==> config.mk <==
export PLATFORM = ihp-sg13g2
export DESIGN_NAME = regfile_wb_arbiter
export DESIGN_NICKNAME = d
export VERILOG_FILES = /design/src/rtl/regfile_wb_arbiter.sv
export SDC_FILE = /design/constraint.sdc
export NUM_CORES = 1
export LEC_CHECK = 0
export BUFFER_PORTS_ARGS = -buffer_cell sg13g2_buf_2
export CORE_ASPECT_RATIO = 1.5
export CORE_MARGIN = 24
export CORE_UTILIZATION = 60
export CTS_BUF_LIST = sg13g2_buf_8
export CTS_CLUSTER_DIAMETER = 80
export CTS_CLUSTER_SIZE = 7
export DETAILED_ROUTE_END_ITERATION = 10
export PLACE_DENSITY = 0.9
export SLEW_MARGIN = 20
export SYNTH_ARGS = -nofsm -noshare
export SYNTH_HDL_FRONTEND = slang
export SYNTH_SLANG_ARGS = --single-unit
==> constraint.sdc <==
create_clock -name clk_i -period 12.5 [get_ports clk_i]
set_input_delay 1.25 -clock clk_i [delete_from_list [all_inputs] [get_ports clk_i]]
set_output_delay 1.25 -clock clk_i [all_outputs]
set_load 0.005 [all_outputs]
==> src/rtl/regfile_wb_arbiter.sv <==
// Write-back arbiter: buffers one result per execution-unit port and retires at most
// one register write/unlock per cycle, selecting pending slots round-robin.

package maverickOne_pkg;
  parameter int NUM_REGS = 64;
  parameter int XLEN     = 64;
endpackage

module regfile_wb_arbiter #(
  parameter int NUM_PORTS = 4,
  parameter int NR        = maverickOne_pkg::NUM_REGS,
  parameter int DW        = maverickOne_pkg::XLEN,
  parameter int AW        = $clog2(NR)
) (
  input  logic                          clk_i,
  input  logic                          arst_i,
  input  logic [NUM_PORTS-1:0][AW-1:0]  req_addr_i,
  input  logic [NUM_PORTS-1:0][DW-1:0]  req_data_i,
  input  logic [NUM_PORTS-1:0]          req_valid_i,
  output logic [NUM_PORTS-1:0]          req_ready_o,
  output logic [AW-1:0]                 wr_unlock_addr_o,
  output logic [DW-1:0]                 wr_unlock_data_o,
  output logic                          wr_unlock_en_o,
  output logic                          busy_o
);

  localparam int PW = $clog2(NUM_PORTS);
  localparam int CW = PW + 1;

  logic [NUM_PORTS-1:0]         slot_valid_q;
  logic [NUM_PORTS-1:0]         slot_valid_d;
  logic [NUM_PORTS-1:0][AW-1:0] slot_addr_q;
  logic [NUM_PORTS-1:0][DW-1:0] slot_data_q;
  logic [PW-1:0]                ptr_q;
  logic [PW-1:0]                ptr_d;

  logic [NUM_PORTS-1:0]         grant;
  logic                         grant_valid;
  logic [PW-1:0]                grant_idx;
  logic [CW-1:0]                cand;
  logic [NUM_PORTS-1:0]         accept;
  logic [NUM_PORTS-1:0]         load;

  logic                         wr_en_q;
  logic [AW-1:0]                wr_addr_q;
  logic [DW-1:0]                wr_data_q;

  // Round-robin search from ptr_q; the candidate index wraps by subtraction so
  // non-power-of-2 port counts never select a slot that does not exist.
  always_comb begin
    grant_valid = 1'b0;
    grant_idx   = '0;
    grant       = '0;
    cand        = '0;
    for (int off = 0; off < NUM_PORTS; off++) begin
      cand = CW'(ptr_q) + CW'(off);
      if (cand >= CW'(NUM_PORTS)) begin
        cand = cand - CW'(NUM_PORTS);
      end
      if (!grant_valid && slot_valid_q[cand[PW-1:0]]) begin
        grant_valid = 1'b1;
        grant_idx   = cand[PW-1:0];
      end
    end
    if (grant_valid) begin
      grant[grant_idx] = 1'b1;
    end
  end

  // Handshake: a result moves on a rising edge when req_valid_i[p] & req_ready_o[p].
  // The producer holds valid and payload steady until then; ready is a function of
  // slot occupancy and the current grant only, never of req_valid_i.
  assign req_ready_o = {NUM_PORTS{~arst_i}} & (~slot_valid_q | grant);
  assign accept      = req_valid_i & req_ready_o;

  // Writes to register 0 complete the handshake but are dropped here.
  always_comb begin
    load = '0;
    for (int p = 0; p < NUM_PORTS; p++) begin
      load[p] = accept[p] & (req_addr_i[p] != '0);
    end
  end

  assign slot_valid_d = load | (slot_valid_q & ~grant);

  always_comb begin
    ptr_d = ptr_q;
    if (grant_valid) begin
      if (grant_idx == PW'(NUM_PORTS - 1)) begin
        ptr_d = '0;
      end else begin
        ptr_d = grant_idx + PW'(1);
      end
    end
  end

  always_ff @(posedge clk_i or posedge arst_i) begin
    if (arst_i) begin
      slot_valid_q <= '0;
      slot_addr_q  <= '0;
      slot_data_q  <= '0;
      ptr_q        <= '0;
    end else begin
      slot_valid_q <= slot_valid_d;
      ptr_q        <= ptr_d;
      for (int p = 0; p < NUM_PORTS; p++) begin
        if (load[p]) begin
          slot_addr_q[p] <= req_addr_i[p];
          slot_data_q[p] <= req_data_i[p];
        end
      end
    end
  end

  // Address/data hold their last value when idle; only the enable pulses.
  always_ff @(posedge clk_i or posedge arst_i) begin
    if (arst_i) begin
      wr_en_q   <= 1'b0;
      wr_addr_q <= '0;
      wr_data_q <= '0;
    end else begin
      wr_en_q <= grant_valid;
      if (grant_valid) begin
        wr_addr_q <= slot_addr_q[grant_idx];
        wr_data_q <= slot_data_q[grant_idx];
      end
    end
  end

  assign wr_unlock_en_o   = wr_en_q;
  assign wr_unlock_addr_o = wr_addr_q;
  assign wr_unlock_data_o = wr_data_q;
  assign busy_o           = (|slot_valid_q) | wr_en_q;

  a_grant_onehot : assert property (@(posedge clk_i) disable iff (arst_i) $onehot0(grant));
  a_ptr_in_range : assert property (@(posedge clk_i) disable iff (arst_i) ptr_q < PW'(NUM_PORTS) || NUM_PORTS == (1 << PW));

endmodule
==> flow_summary.ini, run 1 <==
[power]
clkPwrFrac_pct = 15.8
powerDensity_nw_per_um2 = 131
peakVddDrop_mv = 1.81
switching_share_pct = 24.2
power.internal_w = 0.00318
p_seq_share_pct = 59.1
p_comb_share_pct = 25.1
p_leak_nw = 1090
switchingPower_w = 0.00101

[detailed_routing]
ant_nets = 0
route.detailed.drc = 0
drt-pass1-iter-count = 5
viasPerCell = 6.96
drtIter0Drc = 773
vias = 11032
wirelength_microns = 62100
wl_per_cell_microns = 39.2

[floorplan]
die_h_microns = 310
dieArea_sq_um = 69200
num_rows = 68
core-area_sq_um = 44900
start_util_pct = 61.3
tap_cells = 0
die_x_microns = 223
ios = 362

[timing]
skew_ns = 0.00664
finalSetupViolCount = 0
rsz0062_at_grt = false
timing.hold.ws_ns = 0.300
hold_viol = 0
tns_ns = 0
maxSlewHeadroom_pct = 72.9
maxSlewViolCount = 0
drv_fanout = 0
fin_crit_sh_pct = 24.7
fmaxAchievable_ghz = 0.323
worstMarginPinSlew_ns = 0.679
fin_crit_ns = 3.09

[synthesis]
synth_area_per_cell_sq_um = 25.5
synthMuxAreaShare_pct = 18.3
synth_ff_type = dfrbpq_1
synthXorXnorAreaFrac_pct = 0
synthesis.nets = 1364
synth_top_cell_area_share_pct = 63.5
synth_comb_area_leader = multiplexers
synth_commonest_cells = dfrbpq_1, mux2_1, a22oi_1, inv_1, a221oi_1
ys_seq_elements = 357
syn-cell-area_sq_um = 27500
ys_seq_area_share_pct = 63.5
synth_compound_area_share_pct = 10.0
yosysWarningCount = 1
synth.most_common_cell = dfrbpq_1
synth_area_leaders = dfrbpq_1, mux2_1, a22oi_1, a221oi_1, buf_8
synth_area_leader_cell = dfrbpq_1
yosys.area_share.simple_pct = 1.43
synthDistinctLibCells = 29
netlist_instances = 1078

[clock_network]
tritoncts = built
clk_latency_ns = 0.30
clockBufferDepth = 3
cts_resized = 0
cts.sinks = 357
postCtsSetupBuffers = 0
clk_pin_slew_ns = 0.03
cts-root-buf = buf_8
ctsHtreeMaxLevel = 3
cts_buffers = 60
cts_hold_buf = 0

[setup_path]
critPathCaptureType = flop
r2r_cells = 11
path_cells = buf_2, nor4_1, nand2_1, nand4_1, buf_1, buf_1, buf_1, buf_1, buf_1, mux2_1
crit_top_cell = buf_1
arrival_ns = 3.28
cp_max_fo = 8
crit_slowest_cell = buf_1
reg2reg_slack_ns = 9.84
cp.required_ns = 12.68
critPathLaunchType = input pin
r2r_start = slot_valid_q[0]
worstSetupPathType = input pin to flop
max_stage_delay_ns = 0.31
r2r-end = slot_data_q[162]

[finish]
n_fill_cell = 1684
multi_input_area_sq_um = 8210
layout-drive-gt1-share_pct = 27.1
seq_area_sq_um = 17500
fin_util_pct = 71.6
antenna_cells = 0
fin_nets = 1867
area_delta_synth_final_pct = 16.7

[placement]
dp_hpwl_microns = 49500
gp_congestion = 0.583
io_buffers = 361

[min_path]
hp-class = flop to flop
min_to = wr_unlock_data_o[43]
hold_start = wr_unlock_data_o[43]
hold_depth = 2

[global_route]
grt-ovfl-total = 0
grt_usage_pct = 11.5
antenna_found_initial = 0
grt_max_degree = 9
grt_pass1_vias = 11527
grt_pass1_wl_microns = 90500

[flow_run]
max_cap_viol_count = 0

[run_status]
outcome = finished, final reports clean
==> final cells by class <==
type	instances	share of cell area, %
clock buffer	65	4.77
inverter	79	1.34
multi-input combinational	556	25.5
sequential	357	54.4
timing repair buffer	527	13.9
==> worst max-delay path, delay by kind of cell <==
kind | cells | cell delay (ns)
buffers and inverters | 6 | 1.43
multiplexers | 1 | 0.22
AND/OR/NAND/NOR | 3 | 0.37
==> cell usage in the layout, fill, tap and decap left out, types with 2 or more instances in the layout <==
master,netlist,routed
a21o_1,2,2
a21oi_1,9,9
a221oi_1,71,71
a22oi_1,142,142
and2_1,4,4
buf_1,43,166
buf_2,5,361
buf_8,24,65
dfrbpq_1,357,357
inv_1,78,78
mux2_1,277,277
nand2_1,12,12
nand2b_1,4,4
nand4_1,2,2
nor2_1,8,8
nor2b_1,2,2
nor3_1,3,3
nor4_1,4,4
o21ai_1,8,8
or2_1,2,2
==> flip-flops by register name (all words and copies together), names as in the netlist <==
signal            count
slot_valid_q          4
slot_data_q         256
wr_unlock_addr_o      6
slot_addr_q          24
wr_unlock_data_o     64
wr_unlock_en_o        1
ptr_q                 2
==> routing by layer <==
metal | part of all wire (%) | GRT usage (%) | vias to the layer above | wire, microns
Metal4 | 4.7 | 0.621 | 2 | 2930
Metal1 | - | - | 5295 | -
Metal2 | 52 | 28.9 | 5339 | 32400
Metal5 | 0.013 | 0 | - | 8
Metal3 | 43 | 17.6 | 396 | 26800
==> through the flow <==
step | setup WS (ns) | instances | total power (W) | instance area [sq um]
after floorplan | 7.05 | 1078 | 0.00317 | 27500
after global placement | 9.26 | 1519 | 0.00346 | 30600
after detailed placement | 9.14 | 1519 | 0.00351 | 30600
after CTS | 9.45 | 1584 | 0.00418 | 32100
after global routing | 9.35 | 1584 | 0.00436 | 32100
final | 9.41 | 1584 | 0.00420 | 32100
==> cells by family (layout without fill, tap and decap cells) <==
| group | count (synthesis) | count (layout) |
|---|---|---|
| mux | 278 | 278 |
| buf+inv | 165 | 671 |
| simple gates | 45 | 45 |
| compound gates | 233 | 233 |
| flops | 357 | 357 |
==> worst max path at each step <==
| stage | from | to | slack (ns) | depth (start not counted) |
|---|---|---|---|---|
| 6_report | req_addr_i[14] | slot_data_q[162] | 9.41 | 10 |
| 3_3_place_gp | req_addr_i[8] | slot_data_q[93] | 9.26 | 10 |
| 3_5_place_dp | req_addr_i[14] | slot_data_q[160] | 9.14 | 10 |
| 5_1_grt | req_addr_i[14] | slot_data_q[160] | 9.35 | 10 |
| 4_1_cts | arst_i | req_ready_o[2] | 9.45 | 5 |
| 2_1_floorplan | arst_i | req_ready_o[2] | 7.05 | 2 |
==> power groups by stage <==
stage	combinational, W	sequential (W)	clock, W
after floorplan	0.000740	0.00243	0
after global placement	0.000989	0.00247	0
after detailed placement	0.00103	0.00249	0
after CTS	0.00105	0.00248	0.000661
after global routing	0.00115	0.00251	0.000701
final	0.00105	0.00248	0.000663
Note: power is estimated with default switching activity, not from simulation.
==> run 2, diff against run 1 <==
--- a/config.mk
+++ b/config.mk
@@ -8,12 +8,12 @@
 export BUFFER_PORTS_ARGS = -buffer_cell sg13g2_buf_2
 export CORE_ASPECT_RATIO = 1.5
 export CORE_MARGIN = 24
-export CORE_UTILIZATION = 60
+export CORE_UTILIZATION = 50
 export CTS_BUF_LIST = sg13g2_buf_8
 export CTS_CLUSTER_DIAMETER = 80
 export CTS_CLUSTER_SIZE = 7
 export DETAILED_ROUTE_END_ITERATION = 10
-export PLACE_DENSITY = 0.9
+export PLACE_DENSITY = 0.79
 export SLEW_MARGIN = 20
 export SYNTH_ARGS = -nofsm -noshare
 export SYNTH_HDL_FRONTEND = slang
==> constraint.sdc (replaced) <==
create_clock -name clk_i -period 2.8 [get_ports clk_i]
set_input_delay 0.28 -clock clk_i [delete_from_list [all_inputs] [get_ports clk_i]]
set_output_delay 0.28 -clock clk_i [all_outputs]
set_load 0.005 [all_outputs]
==> run 2 against run 1 <==
  * Register-to-register slack worse by 9.1 ns
  * Cell count is 1.1% higher
  * Global-route usage is 1.4 points lower
  * Sequential share of layout area is 0.38 points lower
  * Combinational power grew to 4.5 times the previous value
  * Via count is 2.1% lower
  * Sequential power grew to 4.4 times the previous value
  * Design area is 0.71% higher
==> flow_summary.ini, run 2 (synthesis gave the netlist of run 1 again) <==
[power]
p_comb_share_pct = 25.4
powerDensity_nw_per_um2 = 580
p_seq_share_pct = 58.8
clkPwrFrac_pct = 15.8
p_leak_nw = 1620
switchingPower_w = 0.00448
peakVddDrop_mv = 9.45
power.internal_w = 0.0143
switching_share_pct = 23.9

[finish]
final_common_cell = buf_2
final_cell_mix = buf_2, dfrbpq_1, mux2_1
area_delta_synth_final_pct = 17.6
fin_util_pct = 59.6
layout-drive-gt1-share_pct = 28.3
fin_nets = 1884
antenna_cells = 0
largest_register = slot_data_q
largest_register_ffs = 256

[floorplan]
tap_cells = 0
dieArea_sq_um = 80400
ios = 362
die_x_microns = 240
num_rows = 75
start_util_pct = 50.7
core-area_sq_um = 54300
die_h_microns = 335

[setup_path]
r2r_cells = 8
r2r_start = ptr_q[1]
cp_max_fo = 8
crit_path_start = ptr_q[1]
critPathCaptureType = flop
max_stage_delay_ns = 0.55
cp.required_ns = 2.96
crit_slowest_cell = a21oi_1
critPathLaunchType = flop
arrival_ns = 2.23
worstSetupPathType = flop to flop
path_cells = buf_1, nand2b_1, a21o_1, a21oi_1, buf_2, buf_1, a22oi_1, a22oi_1

[detailed_routing]
ant_nets = 0
route.detailed.drc = 0
wl_per_cell_microns = 39.4
drt-pass1-iter-count = 4
viasPerCell = 6.75
drtIter0Drc = 726
vias = 10801
wirelength_microns = 63100

[global_route]
antenna_found_initial = 0
grt_util_metal3_pct = 15.6
grt_pass1_vias = 11552
gr-usage-metal2_pct = 25.5
grt-ovfl-total = 0
busiest_layer = Metal2
grt_usage_pct = 10.1
grt_pass1_wl_microns = 91700
grtUsagemetal4_pct = 0.356
grt_max_degree = 9

[timing]
fin_crit_ns = 2.06
maxSlewHeadroom_pct = 71.0
hold_viol = 0
worstMarginPinSlew_ns = 0.728
skew_ns = 0.00650
tns_ns = 0
fmaxAchievable_ghz = 0.485
drv_fanout = 0
maxSlewViolCount = 0
fin_crit_sh_pct = 73.6
rsz0062_at_grt = false
finalSetupViolCount = 0

[run_status]
outcome = finished, final reports clean

[clock_network]
tritoncts = built
cts_resized = 0
ctsHtreeMaxLevel = 3
clk_latency_ns = 0.31
clockBufferDepth = 3
cts_hold_buf = 0
cts-root-buf = buf_8
cts.sinks = 357
cts_buffers = 60
postCtsSetupBuffers = 0
clk_pin_slew_ns = 0.03

[min_path]
hold_depth = 3
hp-class = input pin to flop
hold_start = req_addr_i[1]

[placement]
gp_congestion = 0.566
dp_hpwl_microns = 51000
io_buffers = 361

[flow_run]
max_cap_viol_count = 0
[run 2: cell types whose count changed in the layout (fill, tap and decap cells not counted), sizes merged]
cell  before  now
buf      592  609
[run 2: metrics by stage]
step / area (sq um) / cells / hold slack, ns / power (W) / setup slack [ns]
2_1_floorplan: 27500 / 1078 / 0.277 / 0.0141 / 0.262
6_report: 32400 / 1601 / 0.155 / 0.0188 / 0.739
3_5_place_dp: 30800 / 1536 / 0.289 / 0.0158 / 0.723
3_3_place_gp: 30800 / 1536 / 0.286 / 0.0156 / 0.790
5_1_grt: 32400 / 1601 / 0.116 / 0.0196 / 0.554
4_1_cts: 32400 / 1601 / 0.125 / 0.0188 / 0.711
[run 2: critical path, delay by kind of cell (launching register included)]
kind | cells | cell delay [ns]
compound gates | 4 | 0.92
buf+inv | 3 | 0.67
flops | 1 | 0.20
simple gates | 1 | 0.12
[run 2: layer usage]
metal / vias up / wire (microns)
Metal1: 5338 / -
Metal5: - / 0
Metal4: 0 / 2330
Metal2: 5156 / 33200
Metal3: 307 / 27500
[run 2: final timing paths]
path	end	slack, ns
hold reg to reg	wr_unlock_data_o[26]	0.30
min in group asynchronous	wr_unlock_addr_o[5]	0.20
max in group asynchronous	wr_unlock_data_o[31]	1.14
hold / removal	slot_addr_q[1]	0.15
setup / recovery	wr_unlock_data_o[46]	0.74
setup reg to reg	wr_unlock_data_o[46]	0.74
[run 2: layout make-up]
class / count / area [sq um]
Clock buffer: 65 / 1530
Fill cell: 2591 / 21900
Inverter: 79 / 435
Multi-Input combinational cell: 556 / 8210
Sequential cell: 357 / 17500
Timing Repair Buffer: 544 / 4700
[run 2: power groups by stage]
stage	Sequential (W)	Clock, W	Combinational (W)
after floorplan	0.0108	0	0.00330
after global placement	0.0110	0	0.00461
after detailed placement	0.0111	0	0.00477
after CTS	0.0110	0.00297	0.00478
after global routing	0.0112	0.00315	0.00523
final	0.0110	0.00297	0.00477
==> run 3, diff against run 2 <==
--- a/config.mk
+++ b/config.mk
@@ -8,12 +8,12 @@
 export BUFFER_PORTS_ARGS = -buffer_cell sg13g2_buf_2
 export CORE_ASPECT_RATIO = 1.5
 export CORE_MARGIN = 24
-export CORE_UTILIZATION = 50
+export CORE_UTILIZATION = 55
 export CTS_BUF_LIST = sg13g2_buf_8
 export CTS_CLUSTER_DIAMETER = 80
 export CTS_CLUSTER_SIZE = 7
 export DETAILED_ROUTE_END_ITERATION = 10
-export PLACE_DENSITY = 0.79
+export PLACE_DENSITY = 0.83
 export SLEW_MARGIN = 20
 export SYNTH_ARGS = -nofsm -noshare
 export SYNTH_HDL_FRONTEND = slang
==> constraint.sdc (replaced) <==
create_clock -name clk_i -period 2.1 [get_ports clk_i]
set_input_delay 0.21 -clock clk_i [delete_from_list [all_inputs] [get_ports clk_i]]
set_output_delay 0.21 -clock clk_i [all_outputs]
set_load 0.005 [all_outputs]
==> run 3 against run 2 <==
  * Sequential power is 34% higher
  * Routed wire length up 0.13%
  * Sequential share of layout area is 0.17 points lower
  * First-iteration DRC count rose by 11%
  * Global-route usage rose by 0.87 points
  * Total power grew 34%
  * Die area down 7.6%
  * Clock power is 33% higher
  * Critical path type unchanged
  * Critical endpoint is now slot_data_q[168]
  * Largest cell class unchanged
==> flow_summary.ini, run 3 (synthesis gave the netlist of run 1 again) <==
[run_status]
outcome = finished, final reports clean

[finish]
fin_area_sq_um = 32500
fin_util_pct = 66.3
layout-drive-gt1-share_pct = 28.6
antenna_cells = 0
n_fill_cell = 2058
final_common_cell = buf_2
largest_register = slot_data_q
fin_nets = 1893
final_cell_mix = buf_2, dfrbpq_1, mux2_1
area_delta_synth_final_pct = 17.9
largest_register_ffs = 256

[global_route]
grt_pass1_wl_microns = 92100
grt_pass1_vias = 11582
grt_usage_pct = 11.0
grt_max_degree = 9
antenna_found_initial = 0
grt-ovfl-total = 0

[clock_network]
cts_hold_buf = 0
cts_buffers = 60
cts-root-buf = buf_8
ctsHtreeMaxLevel = 3
tritoncts = built
clk_pin_slew_ns = 0.03
clockBufferDepth = 3
clk_latency_ns = 0.31
cts.sinks = 357
postCtsSetupBuffers = 0
cts_resized = 0

[setup_path]
cp_max_fo = 8
critPathCaptureType = flop
worstSetupPathType = flop to flop
cp.required_ns = 2.29
critPathLaunchType = flop
arrival_ns = 2.08

[power]
p_leak_nw = 1310
switching_share_pct = 23.9
p_total_w = 0.0251
powerDensity_nw_per_um2 = 772
p_seq_share_pct = 58.8
peakVddDrop_mv = 9.67
switchingPower_w = 0.00599
clkPwrFrac_pct = 15.8
p_comb_share_pct = 25.5
power.internal_w = 0.0191

[floorplan]
ios = 362
die_x_microns = 231
tap_cells = 0
start_util_pct = 56.2
dieArea_sq_um = 74300
num_rows = 71
core-area_sq_um = 49000
die_h_microns = 322

[placement]
io_buffers = 361
post_dp_cell_area_sq_um = 30900
gp_congestion = 0.567
dp_hpwl_microns = 51400

[timing]
skew_ns = 0.00814
rsz0062_at_grt = false
fin_crit_sh_pct = 90.2
fin_crit_ns = 1.89
maxSlewViolCount = 0
finalSetupViolCount = 0
timing.hold.ws_ns = 0.0912
hold_viol = 0
drv_fanout = 0
maxSlewHeadroom_pct = 76.0
worstMarginPinSlew_ns = 0.601
tns_ns = 0
fmaxAchievable_ghz = 0.528

[detailed_routing]
routed-wl-metal4_microns = 2550
ant_nets = 0
metal3_length_microns = 27200
route.detailed.drc = 0
drt-pass1-iter-count = 5
drtIter0Drc = 804
wirelength_metal2_microns = 33400
vias = 11050
viasPerCell = 6.86
wirelength_microns = 63200
wl_per_cell_microns = 39.2

[flow_run]
max_cap_viol_count = 0

[min_path]
hp-class = input pin to flop
[run 3: path summary, 6_finish.rpt]
check	start	to	slack [ns]	cells past startpoint
min	req_data_i[69]	slot_data_q[69]	0.09	2
min in group asynchronous	arst_i	slot_valid_q[2]	0.14	2
max in group asynchronous	arst_i	slot_data_q[160]	0.75	7
min reg2reg	wr_unlock_data_o[8]	wr_unlock_data_o[8]	0.30	2
max reg2reg	slot_valid_q[0]	slot_data_q[168]	0.21	8
max	slot_valid_q[0]	slot_data_q[168]	0.21	8
[run 3: critical path, cell delays in order (launching register included)]
cell and delay (ns):
dfrbpq_1 0.23, buf_1 0.13, nor2_1 0.07, o21ai_1 0.08
nand3_1 0.11, nand4_1 0.53, buf_2 0.29, buf_2 0.17
mux2_1 0.16
[run 3: routing by layer]
metal   share of wire, %  vias to the layer above  GRT usage (%)
Metal2                53                     5288           28.3
Metal5                 0                        -              0
Metal1                 -                     5377              -
Metal4               4.0                        0          0.146
Metal3                43                      385           16.7
[run 3: stage by stage]
| step | setup slack, ns | instances |
|---|---|---|
| finish | 0.207 | 1610 |
| CTS | 0.156 | 1610 |
| global placement | 0.287 | 1544 |
| floorplan | 0.349 | 1078 |
| global route | 0.0238 | 1610 |
| detailed placement | 0.198 | 1545 |
[run 3: final cells by class]
cell class	count	area (sq um)	share of cell area [%]
multi-input combinational	556	8220	25.3
clock buffer	65	1530	4.72
timing repair buffer	553	4790	14.8
sequential	357	17500	53.9
inverter	79	443	1.36
[run 3: power groups by stage]
stage	Sequential (W)	Clock [W]	Combinational, W
after CTS	0.0147	0.00395	0.00639
after floorplan	0.0144	0	0.00440
after global routing	0.0149	0.00420	0.00701
after global placement	0.0147	0	0.00608
final	0.0147	0.00395	0.00639
after detailed placement	0.0148	0	0.00634
